<file path="config.mk">
export PLATFORM = asap7
export DESIGN_NAME = control_unit
export DESIGN_NICKNAME = d
export VERILOG_FILES = /design/src/rtl/control_unit.sv
export SDC_FILE = /design/constraint.sdc
export NUM_CORES = 1
export LEC_CHECK = 0
export BUFFER_PORTS_ARGS = -buffer_cell BUFx4_ASAP7_75t_R
export CAP_MARGIN = 20
export CORE_ASPECT_RATIO = 1.1
export CORE_MARGIN = 1
export CORE_UTILIZATION = 45
export CORNER = BC
export DETAILED_ROUTE_END_ITERATION = 8
export PLACE_DENSITY_LB_ADDON = 0.12
export SETUP_SLACK_MARGIN = 15.0
export SYNTH_ARGS = -nofsm -noshare
export SYNTH_HDL_FRONTEND = slang
export SYNTH_SLANG_ARGS = --single-unit
</file>
<file path="constraint.sdc">
# times in ps, capacitances in fF
create_clock -name Clock -period 270 [get_ports Clock]
set_input_delay 54 -clock Clock [delete_from_list [all_inputs] [get_ports Clock]]
set_output_delay 54 -clock Clock [all_outputs]
set_load 3 [all_outputs]
</file>
<file path="src/rtl/control_unit.sv">
// Hardwired Moore sequencer for a fetch/decode/execute datapath: T0..T5 plus HALT.
// Optional macro CU_MEM_WAIT_EN stretches T1 until MemReady is sampled high.
module control_unit #(
  parameter int CNT_W = 16
) (
  input  logic             Clock,
  input  logic             Clear,
  input  logic [31:0]      IR,
  input  logic             MemReady,
  output logic             PCout,
  output logic             MDRout,
  output logic             Zhiout,
  output logic             Zlowout,
  output logic             MARin,
  output logic             MDRin,
  output logic             IRin,
  output logic             Yin,
  output logic             Zin,
  output logic             PCin,
  output logic             IncPC,
  output logic             Read,
  output logic             ADD,
  output logic             SUB,
  output logic             AND,
  output logic             OR,
  output logic             Gra,
  output logic             Grb,
  output logic             Grc,
  output logic             Rin,
  output logic             Rout,
  output logic             Run,
  output logic [CNT_W-1:0] InstrCount
);

  typedef enum logic [2:0] {
    S_T0   = 3'd0,
    S_T1   = 3'd1,
    S_T2   = 3'd2,
    S_T3   = 3'd3,
    S_T4   = 3'd4,
    S_T5   = 3'd5,
    S_HALT = 3'd6
  } state_e;

  localparam logic [4:0] OP_ADD  = 5'b00011;
  localparam logic [4:0] OP_SUB  = 5'b00100;
  localparam logic [4:0] OP_AND  = 5'b00101;
  localparam logic [4:0] OP_OR   = 5'b00110;
  localparam logic [4:0] OP_HALT = 5'b11011;

  state_e           state_q, state_d;
  logic [CNT_W-1:0] count_q, count_d;
  logic [4:0]       opcode;
  logic             is_alu;
  logic             is_halt;

  assign opcode  = IR[31:27];
  assign is_alu  = (opcode == OP_ADD) || (opcode == OP_SUB) ||
                   (opcode == OP_AND) || (opcode == OP_OR);
  assign is_halt = (opcode == OP_HALT);

`ifdef CU_MEM_WAIT_EN
  logic unused_ir;
  assign unused_ir = ^IR[26:0];
`else
  logic unused_ir;
  assign unused_ir = ^{IR[26:0], MemReady};
`endif

  always_comb begin
    state_d = state_q;
    count_d = count_q;
    case (state_q)
      S_T0: state_d = S_T1;
`ifdef CU_MEM_WAIT_EN
      S_T1: state_d = MemReady ? S_T2 : S_T1;
`else
      S_T1: state_d = S_T2;
`endif
      S_T2: begin
        if (is_alu) begin
          state_d = S_T3;
        end else begin
          // nop retires here; halt counts as retired on entry to HALT
          state_d = is_halt ? S_HALT : S_T0;
          count_d = count_q + CNT_W'(1);
        end
      end
      S_T3: state_d = S_T4;
      S_T4: state_d = S_T5;
      S_T5: begin
        state_d = S_T0;
        count_d = count_q + CNT_W'(1);
      end
      S_HALT: state_d = S_HALT;
      default: state_d = S_T0;
    endcase
  end

  always_ff @(posedge Clock) begin
    if (Clear) begin
      state_q <= S_T0;
      count_q <= '0;
    end else begin
      state_q <= state_d;
      count_q <= count_d;
    end
  end

  // Clear gates outputs combinationally so strobes drop in the same cycle it rises.
  always_comb begin
    PCout   = 1'b0;
    MDRout  = 1'b0;
    Zhiout  = 1'b0;
    Zlowout = 1'b0;
    MARin   = 1'b0;
    MDRin   = 1'b0;
    IRin    = 1'b0;
    Yin     = 1'b0;
    Zin     = 1'b0;
    PCin    = 1'b0;
    IncPC   = 1'b0;
    Read    = 1'b0;
    ADD     = 1'b0;
    SUB     = 1'b0;
    AND     = 1'b0;
    OR      = 1'b0;
    Gra     = 1'b0;
    Grb     = 1'b0;
    Grc     = 1'b0;
    Rin     = 1'b0;
    Rout    = 1'b0;
    if (!Clear) begin
      case (state_q)
        S_T0: begin
          PCout = 1'b1;
          MARin = 1'b1;
          IncPC = 1'b1;
        end
        S_T1: begin
          Read  = 1'b1;
          MDRin = 1'b1;
        end
        S_T2: begin
          MDRout = 1'b1;
          IRin   = 1'b1;
        end
        S_T3: begin
          Grb  = 1'b1;
          Rout = 1'b1;
          Yin  = 1'b1;
        end
        S_T4: begin
          Grc  = 1'b1;
          Rout = 1'b1;
          Zin  = 1'b1;
          ADD  = (opcode == OP_ADD);
          SUB  = (opcode == OP_SUB);
          AND  = (opcode == OP_AND);
          OR   = (opcode == OP_OR);
        end
        S_T5: begin
          Zlowout = 1'b1;
          Gra     = 1'b1;
          Rin     = 1'b1;
        end
        default: ;
      endcase
    end
  end

  assign Run        = !Clear && (state_q != S_HALT);
  assign InstrCount = Clear ? '0 : count_q;

endmodule

</file>
Word-level counts from Yosys, hierarchy flattened
Cells that the tools add are included.
- $add $sub $neg: 1
- eq/ne operators: 13
- mux-type cells: 28
- reductions and logical operators: 9
- operators by type and width (kind ; count):
    two-way mux 16 bit ; 2
    case mux 16 bit (2 select lines) ; 1
    two-way mux 1 bit ; 22
    case mux 3 bit (6 select lines) ; 1
    adder 16 x 1 -> 16 bit (second input constant) ; 1
    equality test 5 x 3 -> 1 bit (second input constant) ; 3
    equality test 3 bit (second input constant) ; 3
    equality test 3 x 2 -> 1 bit (second input constant) ; 2
    two-way mux 3 bit ; 2
    equality test 5 x 2 -> 1 bit (second input constant) ; 1
    equality test 5 bit (second input constant) ; 1
    equality test 3 x 1 -> 1 bit (second input constant) ; 1
    zero test 3 bit ; 1
    logical OR 1 bit ; 3
    inequality test 3 bit (second input constant) ; 1
    inequality test 2 bit (second input constant) ; 1
    AND reduction 2 bit ; 1
    nonzero test 2 bit ; 1
    OR reduction 2 bit ; 1
    logical AND 1 bit ; 1
    zero test 1 bit ; 1
- bits in registers: 19
- input bits: 35
- logic and storage cells: 53

Logic depth before layout (Yosys ltp)
Gate-level depths: netlist (run 1).
- depth in word-level cells: 6
- depth in mapped cells: 8

Worst setup path after synthesis (run 1)
OpenSTA, ideal clock, no wires.
- path kind: input to output
- from: input Clear
- to: output AND
- arrival time: 162.0 ps
- data required time: 216.0 ps
- slack: 54.0 ps
- stages on the path: 5
- path buffers: 0
- cells stage by stage: INVx1 -> AND2x2 -> AND2x2 -> AND3x1 -> AND3x1
- cells in the longest elaborated chain, start to end: 1
- RTL lines (element ; RTL line ; RTL):
    start, declared ; 7 ; input logic Clear,
    two-way mux 1 bit ; 133 ; if (!Clear) begin
    end, declared ; 24 ; output logic AND,
No other way between the ends.

Final worst setup path (run 1)
- from: input Clear
- to: output OR
- cells in the longest elaborated chain, start to end: 1
- RTL lines (element ; RTL line ; RTL):
    two-way mux 1 bit ; 133 ;
    end, declared ; 25 ; output logic OR,
No other way between the ends.

==> results, run 1 <==
- The flow ran to the end, and the final reports show no timing, DRC or antenna violations.
- The number of clock sinks is 19.
- For the pin with the worst max-slew slack, the measured transition is 74.45 ps.
- Fill cells in the final layout number 243.
- From synthesis to final layout, the design area changed by 24.22%.
- The sequential fraction of the synthesis area is 0.2832.
- In this run the number of H-tree levels came out at 1.
- The critical path is of the primary input to output pin type.
- The fraction of final layout cells sized beyond drive strength 1 is 0.4505.
- The distinct cell type count after synthesis is 33.
- The repair_antennas step left the layout with diodes totalling 0.
- After detailed routing, the number of vias per cell comes to 6.095.
- The share of flip-flops with an asynchronous set or reset after synthesis is 0.
- STA puts the critical path data required time at 216 ps.
- The number of vias in the routed layout is 1536.
- The number of instances in the synthesized netlist is 168.
- The clock root buffer is BUFx2_ASAP7_75t_R.
- The hold path startpoint is count_q[5].
- Setup violations remaining at the end of the flow were counted as 0.
- The via count of the first global-routing pass came to 1514.
- After clock tree synthesis, the clock-pin slew on the worst setup and hold paths is 25 ps.
- The horizontal die dimension is 8.287 um.
- The worst register-to-register path ends at count_q[11].
- The count of input and output buffers is 42.
- The total overflow left after global routing is 0.
- In the final design database the tool counted 238 nets.
- The pin count of the biggest net entering global routing is 18.
- The maximum buffer depth of the clock tree is 2.
- At the end of routability-driven placement, the weighted congestion stood at 0.5372.
- The global-route wire length before repair is 648 um.
- For this run, the top clock speed supported by timing is 4071 MHz.
- STA classifies the critical path endpoint as an output pin.
- Measured along the y axis, the die boundary spans 8.916 um.
- The count of yosys warnings during synthesis is 1.
- The die area is 73.89 um^2.
- The power per standard cell area is 8866 nW/um^2.
- The static leakage is 15.98 nW.
- A synthesized cell averages 0.1165 um^2.
- For this run, the total global-route usage over all layers was measured as 0.06751.
- The post-layout minimum cycle time is 245.6 ps.
- Once routing completed, OpenROAD measured the worst setup slack at 24.39 ps.
- Headroom to the max-slew limit came out at 0.7673.
- For this run, the detailed router's first-pass iteration total came to 2.
- The reg-to-reg setup timing slack is 63 ps.
- The number of cells on the worst reg-to-reg path is 7.
- Dividing the final minimum period by the clock period gives 0.9097.
- The final number of hold-violating endpoints is 0.
- During I/O placement, the number of pins put on the boundary was 73.
- The most instantiated flip-flop cell in the synthesis netlist is DFFHQNx1_ASAP7_75t_R.
- The worst-case setup slack after placement is 23.63 ps.
- In this run the remaining antenna-violating nets after routing total 0.
- Dividing the detail-routed wire length by the instance count gives 1.595 um.
- The total negative setup slack is 0 ps.
- Data on the critical path arrives at its endpoint at 192 ps.
- The number of standard-cell rows in the floorplan is 25.
- The beginning of the worst register-to-register path is state_q[0].
- The netlist area before placement is 19.57 um^2.
- Registers take 5.570 um^2.
- The core region is 41.92 um^2.
- The worst hold path belongs to the class register to register.
- The clock skew is 2.596 ps.
- The total CTS buffers is 3.
- Counting instances, the worst hold path has a depth of 1.
- The source-to-sink clock delay at the later pin of the worst-skew pair is 34 ps.
- The count of routing violations after the opening detailed-route iteration is 17.
- The TritonCTS clock tree is done.
- The number of max-capacitance violations reported is 0.
- Setup repair after global routing left no endpoint under its margin.
- The highest net fanout along the worst path is 11.
- The kind of start point of the critical path is a primary input.
- For hold timing, the worst endpoint is count_q[5].
- The wire length reported by the detailed router is 402 um.
- The area used by multi-input combinational logic is 11.05 um^2.
- The number of max-slew violations in the final report is 0.
- The worst-case vdd ir drop is 1.815 mV.
- The starting utilization of the core area is 0.4668.
- For this run, design rule violations remaining after detail routing come to 0.
- The detailed placer's ending HPWL is 328 um.
- In this run, synthesis produced a sequential element count of 19.
-- routing by layer --
layer / wire, um / vias up / global-route usage / share of wire
M6: 0 / 0 / 0 / 0
M5: 16 / 0 / 0.02738 / 0.040
M2: 144 / 818 / 0.1281 / 0.36
M7: 0 / - / 0 / 0
M4: 43 / 15 / 0.03282 / 0.11
M1: - / 634 / - / -
M3: 198 / 69 / 0.1398 / 0.49
-- synthesized netlist by cell type (2+ instances only) --
| master | number | area [um^2] |
|---|---|---|
| AND2x2_ASAP7_75t_R | 11 | 0.9623 |
| AO21x1_ASAP7_75t_R | 5 | 0.4374 |
| AOI221x1_ASAP7_75t_R | 2 | 0.4082 |
| OR2x2_ASAP7_75t_R | 6 | 0.5249 |
| OR3x1_ASAP7_75t_R | 14 | 1.225 |
| BUFx3_ASAP7_75t_R | 2 | 0.1750 |
| DFFHQNx1_ASAP7_75t_R | 19 | 5.540 |
| AND3x1_ASAP7_75t_R | 14 | 1.225 |
| BUFx2_ASAP7_75t_R | 14 | 1.021 |
| AND5x1_ASAP7_75t_R | 4 | 0.4666 |
| BUFx6f_ASAP7_75t_R | 4 | 0.5832 |
| OAI21x1_ASAP7_75t_R | 6 | 0.6998 |
| AOI21x1_ASAP7_75t_R | 3 | 0.3499 |
| OR5x1_ASAP7_75t_R | 2 | 0.2333 |
| OA21x2_ASAP7_75t_R | 6 | 0.6124 |
| OR4x1_ASAP7_75t_R | 4 | 0.4082 |
| NOR2x1_ASAP7_75t_R | 19 | 1.662 |
| INVx1_ASAP7_75t_R | 14 | 0.6124 |
| OA211x2_ASAP7_75t_R | 4 | 0.4666 |
| AND4x1_ASAP7_75t_R | 2 | 0.2041 |
-- how the worst max path moves through the flow --
stage | from | endpoint | slack (ps) | depth (start not counted)
after detailed placement | Clear | OR | 24 | 7
after floorplan | Clear | AND | 54 | 5
final | Clear | OR | 24 | 7
after global routing | Clear | OR | 19 | 7
after CTS | state_q[0] | OR | 15 | 5
after global placement | Clear | OR | 26 | 7
-- worst max-delay path, stage by stage --
cell and delay [ps]:
BUFx4_ASAP7_75t_R 23, INVx1_ASAP7_75t_R 12, AND2x2_ASAP7_75t_R 18, AND2x2_ASAP7_75t_R 20, AND3x1_ASAP7_75t_R 24, AND3x1_ASAP7_75t_R 20
BUFx4_ASAP7_75t_R 20
-- cell usage in the layout, fill, tap and decap left out --
cell type / n
TIELOx1_ASAP7_75t_R: 2
OR3x1_ASAP7_75t_R: 14
INVx5_ASAP7_75t_R: 1
AO21x1_ASAP7_75t_R: 5
AND5x1_ASAP7_75t_R: 4
AO32x1_ASAP7_75t_R: 1
OA31x2_ASAP7_75t_R: 1
OA211x2_ASAP7_75t_R: 4
NOR2x1_ASAP7_75t_R: 19
INVx2_ASAP7_75t_R: 1
OR2x2_ASAP7_75t_R: 6
DFFHQNx2_ASAP7_75t_R: 2
OR3x2_ASAP7_75t_R: 1
XNOR2x2_ASAP7_75t_R: 1
AOI221x1_ASAP7_75t_R: 2
OR5x1_ASAP7_75t_R: 2
OA21x2_ASAP7_75t_R: 6
OAI21x1_ASAP7_75t_R: 6
AND4x1_ASAP7_75t_R: 2
BUFx2_ASAP7_75t_R: 4
AND3x1_ASAP7_75t_R: 14
AOI21x1_ASAP7_75t_R: 3
INVx1_ASAP7_75t_R: 14
DFFHQNx1_ASAP7_75t_R: 17
BUFx3_ASAP7_75t_R: 9
AO221x1_ASAP7_75t_R: 1
NOR3x1_ASAP7_75t_R: 1
NOR2x2_ASAP7_75t_R: 1
AND2x2_ASAP7_75t_R: 11
OR4x2_ASAP7_75t_R: 1
BUFx4_ASAP7_75t_R: 42
OR4x1_ASAP7_75t_R: 4
-- state kept, by name (all words and copies together) (netlist names) --
name / flops
state_q: 3
count_q: 16
-- kinds of logic after synthesis --
kind of cell	after synthesis	share of synthesized area
buf+inv	38	0.1498
flops	19	0.2832
xor+xnor	1	0.008197
other cells	1	0.002235
simple gates	80	0.3800
compound gates	29	0.1766
-- area by class of cell --
cell class	instances	share of cell area
Multi-Input combinational cell	110	0.4547
Sequential cell	19	0.2292
Timing Repair Buffer	51	0.2088
Tap cell	50	0.05999
Inverter	16	0.03179
Clock buffer	4	0.01200
Tie cell	2	0.003599
-- where the power goes --
group,switching [mW],internal (mW),total (mW)
Sequential,0.00298,0.109,0.112
Combinational,0.0250,0.0248,0.0498
Clock,0.0340,0.0199,0.0538
-- metrics by stage --
| stage | hold WS [ps] | cells | cell area (um^2) | total power, mW | util |
|---|---|---|---|---|---|
| floorplan | 41.16 | 169 | 19.61 | 0.1543 | - |
| global placement | 42.68 | 245 | 23.72 | 0.1625 | 0.5659 |
| detailed placement | 43.41 | 245 | 23.72 | 0.1631 | 0.5659 |
| CTS | 44.23 | 249 | 24.04 | 0.2134 | 0.5736 |
| global route | 46.00 | 252 | 24.30 | 0.2199 | 0.5798 |
| finish | 44.37 | 252 | 24.30 | 0.2155 | 0.5798 |
-- repair_timing --
action | in CTS | in global routing
hold buffers | 0 | 0
gates resized for setup | 2 | 0
endpoints found under the setup margin | 3 | 3
setup buffers | 0 | 3
Power figures use the tool's default switching activity.
==> run 2, diff against run 1 <==
--- a/config.mk
+++ b/config.mk
@@ -12,7 +12,7 @@
 export CORE_UTILIZATION = 45
 export CORNER = BC
 export DETAILED_ROUTE_END_ITERATION = 8
-export PLACE_DENSITY_LB_ADDON = 0.12
+export PLACE_DENSITY = 0.78
 export SETUP_SLACK_MARGIN = 15.0
 export SYNTH_ARGS = -nofsm -noshare
 export SYNTH_HDL_FRONTEND = slang
==> run 2 against run 1 <==
Compared with the run above: first-iteration DRC count is 150% higher; final area increased by 0.42%; via count is 5.1% higher; clock skew is essentially flat; worst setup slack lost 2.7 ps; sequential share of layout area barely moved; non-clock buffer count is 1 higher; critical endpoint is now AND; largest cell class unchanged; flip-flop and latch count is the same.
==> results, run 2 (synthesized netlist as in run 1, its figures left out) <==
- Run status: finished clean (unchanged).
- The filler-free cell count of the finished design is 253 (was 252).
- The number of vias in the routed layout was 1614 (was 1536).
- The worst-case vdd ir drop came to 2.152 mV (was 1.815 mV).
- The reg-to-reg setup timing slack is 48 ps (was 63 ps).
- The count of TritonRoute iterations in the first routing pass came to 2 (unchanged).
- The detail-routed via count per cell is 6.379 (was 6.095).
- The horizontal die dimension is 8.287 um (unchanged).
- The count of input and output buffers is 42 (unchanged).
- The number of standard-cell rows in the floorplan is 25 (unchanged).
- The highest clock rate came to 4027 MHz (was 4071 MHz).
- The final layout net count came to 239 (was 238).
- The power spent charging and discharging nets is 60.78 uW (was 61.96 uW).
- The detailed placer's ending HPWL was 309.4 um (was 328 um).
- The overall routing resource usage is 0.06449 (was 0.06751).
- The signal arrival time at the worst endpoint was 194 ps (was 192 ps).
- The switching part of the total was 0.2819 (was 0.2875).
- The number of fillers in the final layout came to 247 (was 243).
- Registers with the most flip-flops: count_q (16), state_q (3) (unchanged).
- The post-layout minimum cycle time is 248.3 ps (was 245.6 ps).
- The worst relative slew slack came to 0.7717 (was 0.7673).
- The depth of the CTS H-tree is 1 (unchanged).
- The clock root buffer is BUFx2_ASAP7_75t_R (unchanged).
- The total of endpoints with negative setup slack in the final report came to 0 (unchanged).
- The total CTS buffers was 3 (unchanged).
- The leading cell type in the layout, fill and taps excluded is BUFx4_ASAP7_75t_R (unchanged).
- The top-level I/O count is 73 (unchanged).
- The fraction of power consumed by the clock network is 0.242 (was 0.250).
- The post-detailed-route count of antenna-violating nets is 0 (unchanged).
- The standard cell core area is 41.92 um^2 (unchanged).
- The via count of the first global-routing pass was 1520 (was 1514).
- The wire length reported by the detailed router is 393 um (was 402 um).
- The DRC violation count after routing is 0 (unchanged).
- The post-CTS clock slew at the launch and capture registers of the worst setup and hold paths is 24 ps (was 25 ps).
- The fraction of final layout cells sized beyond drive strength 1 is 0.4581 (was 0.4505).
- The clock skew came to 2.644 ps (was 2.596 ps).
- The ratio of final minimum period to clock period came to 0.9196 (was 0.9097).
- The area added between synthesis and finish is 24.74% (was 24.22%).
- The utilization after layout is 0.5823 (was 0.5798).
- The starting utilization of the core area is 0.4668 (unchanged).
- The footprint of the flip-flops and latches is 5.584 um^2 (was 5.570 um^2).
- The type of destination of the critical path is an output pin (unchanged).
- The total inserted antenna cells is 0 (unchanged).
- The total negative setup slack is 0 ps (unchanged).
- The kind of start point of the critical path is a register (was primary input).
- The area used by multi-input combinational logic came to 11.05 um^2 (unchanged).
- The total design power was 215.6 uW (was 215.5 uW).
- The count of routing violations after the opening detailed-route iteration is 42 (was 17).
- The routed length per placed instance is 1.553 um (was 1.595 um).
- The final number of hold-violating endpoints is 0 (unchanged).
- The last weighted congestion value of the routability-driven placer is 0.5182 (was 0.5372).
- The power per standard cell area is 8834 nW/um^2 (was 8866 nW/um^2).
- The number of cells in the design after placement came to 243 (was 245).
- The part of the power in registers is 0.521 (was 0.519).
- The relative contribution of combinational cells to total power is 0.236 (was 0.231).
- The number of max-slew violations in the final report is 0 (unchanged).
- The height of the chip is 8.916 um (unchanged).
- The pin count of the biggest net entering global routing is 22 (was 18).
- The number of clock sinks is 19 (unchanged).
- The required time reported for the critical path endpoint is 216 ps (about the same).
- The top register by number of flip-flops is count_q (unchanged).
- The highest net fanout along the worst path came to 8 (was 11).
- The TritonCTS clock tree was done (unchanged).
- The number of flip-flops under the largest register name is 16 (unchanged).
- The final global-route overflow total is 0 (unchanged).
- The actual slew at the worst max-slew pin is 73.05 ps (was 74.45 ps).
- The die area is 73.89 um^2 (unchanged).
- The global-route wire length before repair was 619 um (was 648 um).
- Most frequent cells in the layout: BUFx4_ASAP7_75t_R, NOR2x1_ASAP7_75t_R, DFFHQNx1_ASAP7_75t_R (unchanged).
- The class of the most critical hold timing path was register to register (unchanged).
- The maximum buffer depth of the clock tree came to 2 (unchanged).
- The cell internal power dissipation was 154.8 uW (was 153.5 uW).
- The source-to-sink clock delay at the later pin of the worst-skew pair was 33 ps (was 34 ps).
- The class of the most critical setup path is register to output pin (was primary input to output pin).
- The number of max-capacitance violations reported is 0 (unchanged).
- The static leakage is 16.07 nW (was 15.98 nW).
- Unrepaired setup endpoints after global routing: no (unchanged).
[run 2: what timing repair did]
action / in CTS / in global routing
setup buffers: 1 / 5
pin swaps: 0 / 0
setup endpoints to repair: 3 / 3
gates resized for setup: 3 / 0
hold buffers: 0 / 0
[run 2: final cells by class]
cell class / count / share of cell area
multi-input combinational: 110 / 0.4528
sequential: 19 / 0.2288
timing repair buffer: 52 / 0.2115
tap: 50 / 0.05974
inverter: 16 / 0.03166
clock buffer: 4 / 0.01195
tie: 2 / 0.003584
[run 2: final timing paths]
path | from | to | cells after the start
min reg2reg | count_q[5] | count_q[5] | 1
max | state_q[0] | AND | 5
min | count_q[5] | count_q[5] | 1
max reg2reg | state_q[1] | count_q[4] | 7
[run 2: worst max-delay path: stages (launching register included)]
cell and delay [ps]:
DFFHQNx2_ASAP7_75t_R 54, AND2x2_ASAP7_75t_R 22, AND2x2_ASAP7_75t_R 20, AND3x1_ASAP7_75t_R 24, AND3x1_ASAP7_75t_R 19, BUFx4_ASAP7_75t_R 20
[run 2: power by group through the flow]
stage / logic, mW / clock network, mW / registers, mW
after floorplan: 0.0397 / 0 / 0.115
after global placement: 0.0439 / 0 / 0.118
after detailed placement: 0.0442 / 0 / 0.118
after CTS: 0.0451 / 0.0536 / 0.114
after global routing: 0.0527 / 0.0565 / 0.113
final: 0.0509 / 0.0523 / 0.112
[run 2: layer usage]
metal / routed length (um) / track usage
M2: 122 / 0.1178
M3: 212 / 0.1442
M4: 29 / 0.01698
M5: 28 / 0.03214
M6: 0 / 0
M7: 0 / 0
[run 2: stage by stage]
stage | hold slack [ps] | worst slack, ps | area, um^2
final | 44.02 | 21.71 | 24.41
after global routing | 44.84 | 15.90 | 24.41
after CTS | 43.95 | 16.68 | 23.97
after detailed placement | 43.64 | 37.85 | 23.55
after global placement | 43.07 | 39.33 | 23.55
after floorplan | 41.16 | 54.04 | 19.61
==> run 3, diff against run 2 <==
==> constraint.sdc (replaced) <==
# times in ps, capacitances in fF
create_clock -name Clock -period 245 [get_ports Clock]
set_input_delay 49 -clock Clock [delete_from_list [all_inputs] [get_ports Clock]]
set_output_delay 49 -clock Clock [all_outputs]
set_load 3 [all_outputs]
==> run 3 against run 2 <==
Compared with the run above: hold slack improved by 0.31 ps; routed wire length increased by 6.4%; final cell count increased by 0.79%; power increased by 37%; combinational power increased by 19%; sequential share of layout area decreased by 0.84 points; register-to-register slack got worse by 17 ps; worst setup slack got worse by 2.6 ps; clock power increased by 110%; clock skew increased by 1.2 ps; via count increased by 2.9%; largest power group unchanged.
==> results, run 3 (synthesized netlist as in run 1, its figures left out) <==
- The top-level I/O count came to 73 (unchanged).
- The post-layout minimum cycle time is 225.9 ps.
- The final standard cell area without fillers came to 25.27 um^2 (was 24.41 um^2).
- The height of the chip is 8.916 um (unchanged).
- Based on the critical path, the design can be clocked at up to 4426 MHz.
- The maximum buffer depth of the clock tree was 2 (unchanged).
- The power per standard cell area is 11670 nW/um^2 (was 8834 nW/um^2).
- The DRC violation count after routing came to 0 (unchanged).
- The utilization after layout is 0.6028 (was 0.5823).
- The final number of hold-violating endpoints is 0 (unchanged).
- The class of the most critical hold timing path is register to register (unchanged).
- The source-to-sink clock delay at the later pin of the worst-skew pair is 35 ps (was 33 ps).
- The total negative setup slack is 0 ps (unchanged).
- The critical register-to-register path endpoint is count_q[5] (was count_q[4]).
- The type of destination of the critical path is an output pin (unchanged).
- The clock root buffer was BUFx2_ASAP7_75t_R (unchanged).
- The required time reported for the critical path endpoint is 196 ps (was 216 ps).
- The total CTS buffers came to 3 (unchanged).
- The TritonCTS clock tree is done (unchanged).
- The wire length reported by the detailed router was 418 um (was 393 um).
- The total design power came to 294.8 uW (was 215.6 uW).
- The destination of the worst hold path is count_q[5] (unchanged).
- The depth of the worst register-to-register path is 8 (was 7).
- The number of buffers inserted by hold repair at cts came to 0 (unchanged).
- The total inserted antenna cells is 0 (unchanged).
- The smallest hold slack was 44.34 ps (was 44.02 ps).
- The horizontal die dimension was 8.287 um (unchanged).
- The hold path startpoint was count_q[5] (unchanged).
- The clock skew is 3.828 ps (was 2.644 ps).
- The count of routing violations after the opening detailed-route iteration is 31 (was 42).
- The count of input and output buffers was 42 (unchanged).
- Most frequent cells in the layout: BUFx4_ASAP7_75t_R, NOR2x1_ASAP7_75t_R, DFFHQNx1_ASAP7_75t_R (unchanged).
- The post-CTS clock slew at the launch and capture registers of the worst setup and hold paths is 28 ps (was 24 ps).
- The leading cell type in the layout, fill and taps excluded is BUFx4_ASAP7_75t_R (unchanged).
- The starting utilization of the core area was 0.4668 (unchanged).
- The area added between synthesis and finish is 29.14% (was 24.74%).
- The via count of the first global-routing pass is 1577 (was 1520).
- The post-detailed-route count of antenna-violating nets is 0 (unchanged).
- The count of TritonRoute iterations in the first routing pass was 2 (unchanged).
- The highest net fanout along the worst path was 5 (was 8).
- Run status: finished clean (unchanged).
- The static leakage is 17.09 nW (was 16.07 nW).
- The standard cell core area is 41.92 um^2 (unchanged).
- The number of cells on the worst hold path came to 1 (unchanged).
- The final layout net count came to 241 (was 239).
- The depth of the CTS H-tree is 1 (unchanged).
- The actual slew at the worst max-slew pin is 70.43 ps (was 73.05 ps).
- The number of max-slew violations in the final report is 0 (unchanged).
- The number of vias in the routed layout is 1660 (was 1614).
- The number of clock sinks is 19 (unchanged).
- Registers with the most flip-flops: count_q (16), state_q (3) (unchanged).
- The routed length per placed instance is 1.639 um (was 1.553 um).
- The kind of start point of the critical path was a register (unchanged).
- The beginning of the worst register-to-register path is state_q[0] (was state_q[1]).
- The number of max-capacitance violations reported is 0 (unchanged).
- The final global-route overflow total came to 0 (unchanged).
- The pin count of the biggest net entering global routing is 22 (unchanged).
- The detailed placer's ending HPWL came to 324.3 um (was 309.4 um).
- The total of endpoints with negative setup slack in the final report is 0 (unchanged).
- The worst relative slew slack is 0.7799 (was 0.7717).
- The detail-routed via count per cell is 6.510 (was 6.379).
- The global-route wire length before repair is 666 um (was 619 um).
- Unrepaired setup endpoints after global routing: yes (was no).
- The area of placed instances is 23.81 um^2 (was 23.55 um^2).
- The signal arrival time at the worst endpoint came to 177 ps (was 194 ps).
- In the finished design, the share of the clock period the worst path needs comes to 0.9222.
- The overall routing resource usage was 0.06909 (was 0.06449).
- The number of flip-flops under the largest register name is 16 (unchanged).
- The worst-case vdd ir drop is 3.223 mV (was 2.152 mV).
- The fraction of final layout cells sized beyond drive strength 1 is 0.4634 (was 0.4581).
- The last weighted congestion value of the routability-driven placer is 0.5210 (was 0.5182).
- The top register by number of flip-flops is count_q (unchanged).
- The die area is 73.89 um^2 (unchanged).
- The number of standard-cell rows in the floorplan is 25 (unchanged).
- The class of the most critical setup path is register to output pin (unchanged).
- The reg-to-reg setup timing slack is 31 ps (was 48 ps).
run 3: cell count changes in the layout (fill, tap and decap cells not counted):
cell / previous run / this run
BUFx2_ASAP7_75t_R: 4 / 3
DFFHQNx1_ASAP7_75t_R: 16 / 17
BUFx6f_ASAP7_75t_R: 0 / 1
BUFx4_ASAP7_75t_R: 42 / 39
AND2x4_ASAP7_75t_R: 0 / 2
AND2x2_ASAP7_75t_R: 11 / 9
AND3x1_ASAP7_75t_R: 14 / 13
AND3x4_ASAP7_75t_R: 0 / 1
DFFHQNx2_ASAP7_75t_R: 3 / 2
BUFx24_ASAP7_75t_R: 0 / 1
BUFx3_ASAP7_75t_R: 10 / 11
BUFx4f_ASAP7_75t_R: 0 / 3
run 3: routing by layer:
metal,global-route usage,share of wire,vias up,routed length [um]
M1,-,-,640,-
M2,0.1310,0.31,872,130
M3,0.1534,0.55,109,231
M4,0.01811,0.074,39,31
M5,0.03036,0.062,0,26
M6,0,0,0,0
M7,0,0,-,0
run 3: worst max path at each step:
| stage | from | to | slack (ps) | depth (start not counted) |
|---|---|---|---|---|
| 2_1_floorplan | Clear | AND | 39 | 5 |
| 3_3_place_gp | Clear | OR | 24 | 7 |
| 3_5_place_dp | Clear | SUB | 23 | 7 |
| 4_1_cts | state_q[2] | SUB | 16 | 6 |
| 5_1_grt | state_q[2] | OR | 14 | 6 |
| 6_report | state_q[2] | OR | 19 | 6 |
run 3: critical path, stage by stage (launching register included):
cell	delay (ps)
DFFHQNx1_ASAP7_75t_R	44
INVx2_ASAP7_75t_R	10
AND2x4_ASAP7_75t_R	16
AND2x4_ASAP7_75t_R	16
AND3x4_ASAP7_75t_R	20
AND3x1_ASAP7_75t_R	20
BUFx4f_ASAP7_75t_R	15
run 3: power breakdown:
group	internal (mW)	switching, mW
Clock	0.0708	0.0411
Combinational	0.0304	0.0300
Sequential	0.120	0.00235
run 3: layout make-up:
| type | count | area, um^2 |
|---|---|---|
| Multi-Input combinational cell | 110 | 11.28 |
| Clock buffer | 4 | 0.6561 |
| Tie cell | 2 | 0.08748 |
| Inverter | 16 | 0.7727 |
| Sequential cell | 19 | 5.570 |
| Timing Repair Buffer | 54 | 5.438 |
| Tap cell | 50 | 1.458 |
| Fill cell | 204 | 16.65 |
run 3: what timing repair did:
item                                    CTS  global route
pin swaps                                 1             0
setup buffers                             2             3
hold endpoints to repair                  0             0
gates resized for setup                   5             5
endpoints found under the setup margin    5             6
run 3: metrics by stage:
step | worst slack, ps | std cells
2_1_floorplan | 39.04 | 169
3_3_place_gp | 24.10 | 246
4_1_cts | 15.51 | 252
6_report | 19.06 | 255
5_1_grt | 14.38 | 255
3_5_place_dp | 23.11 | 246
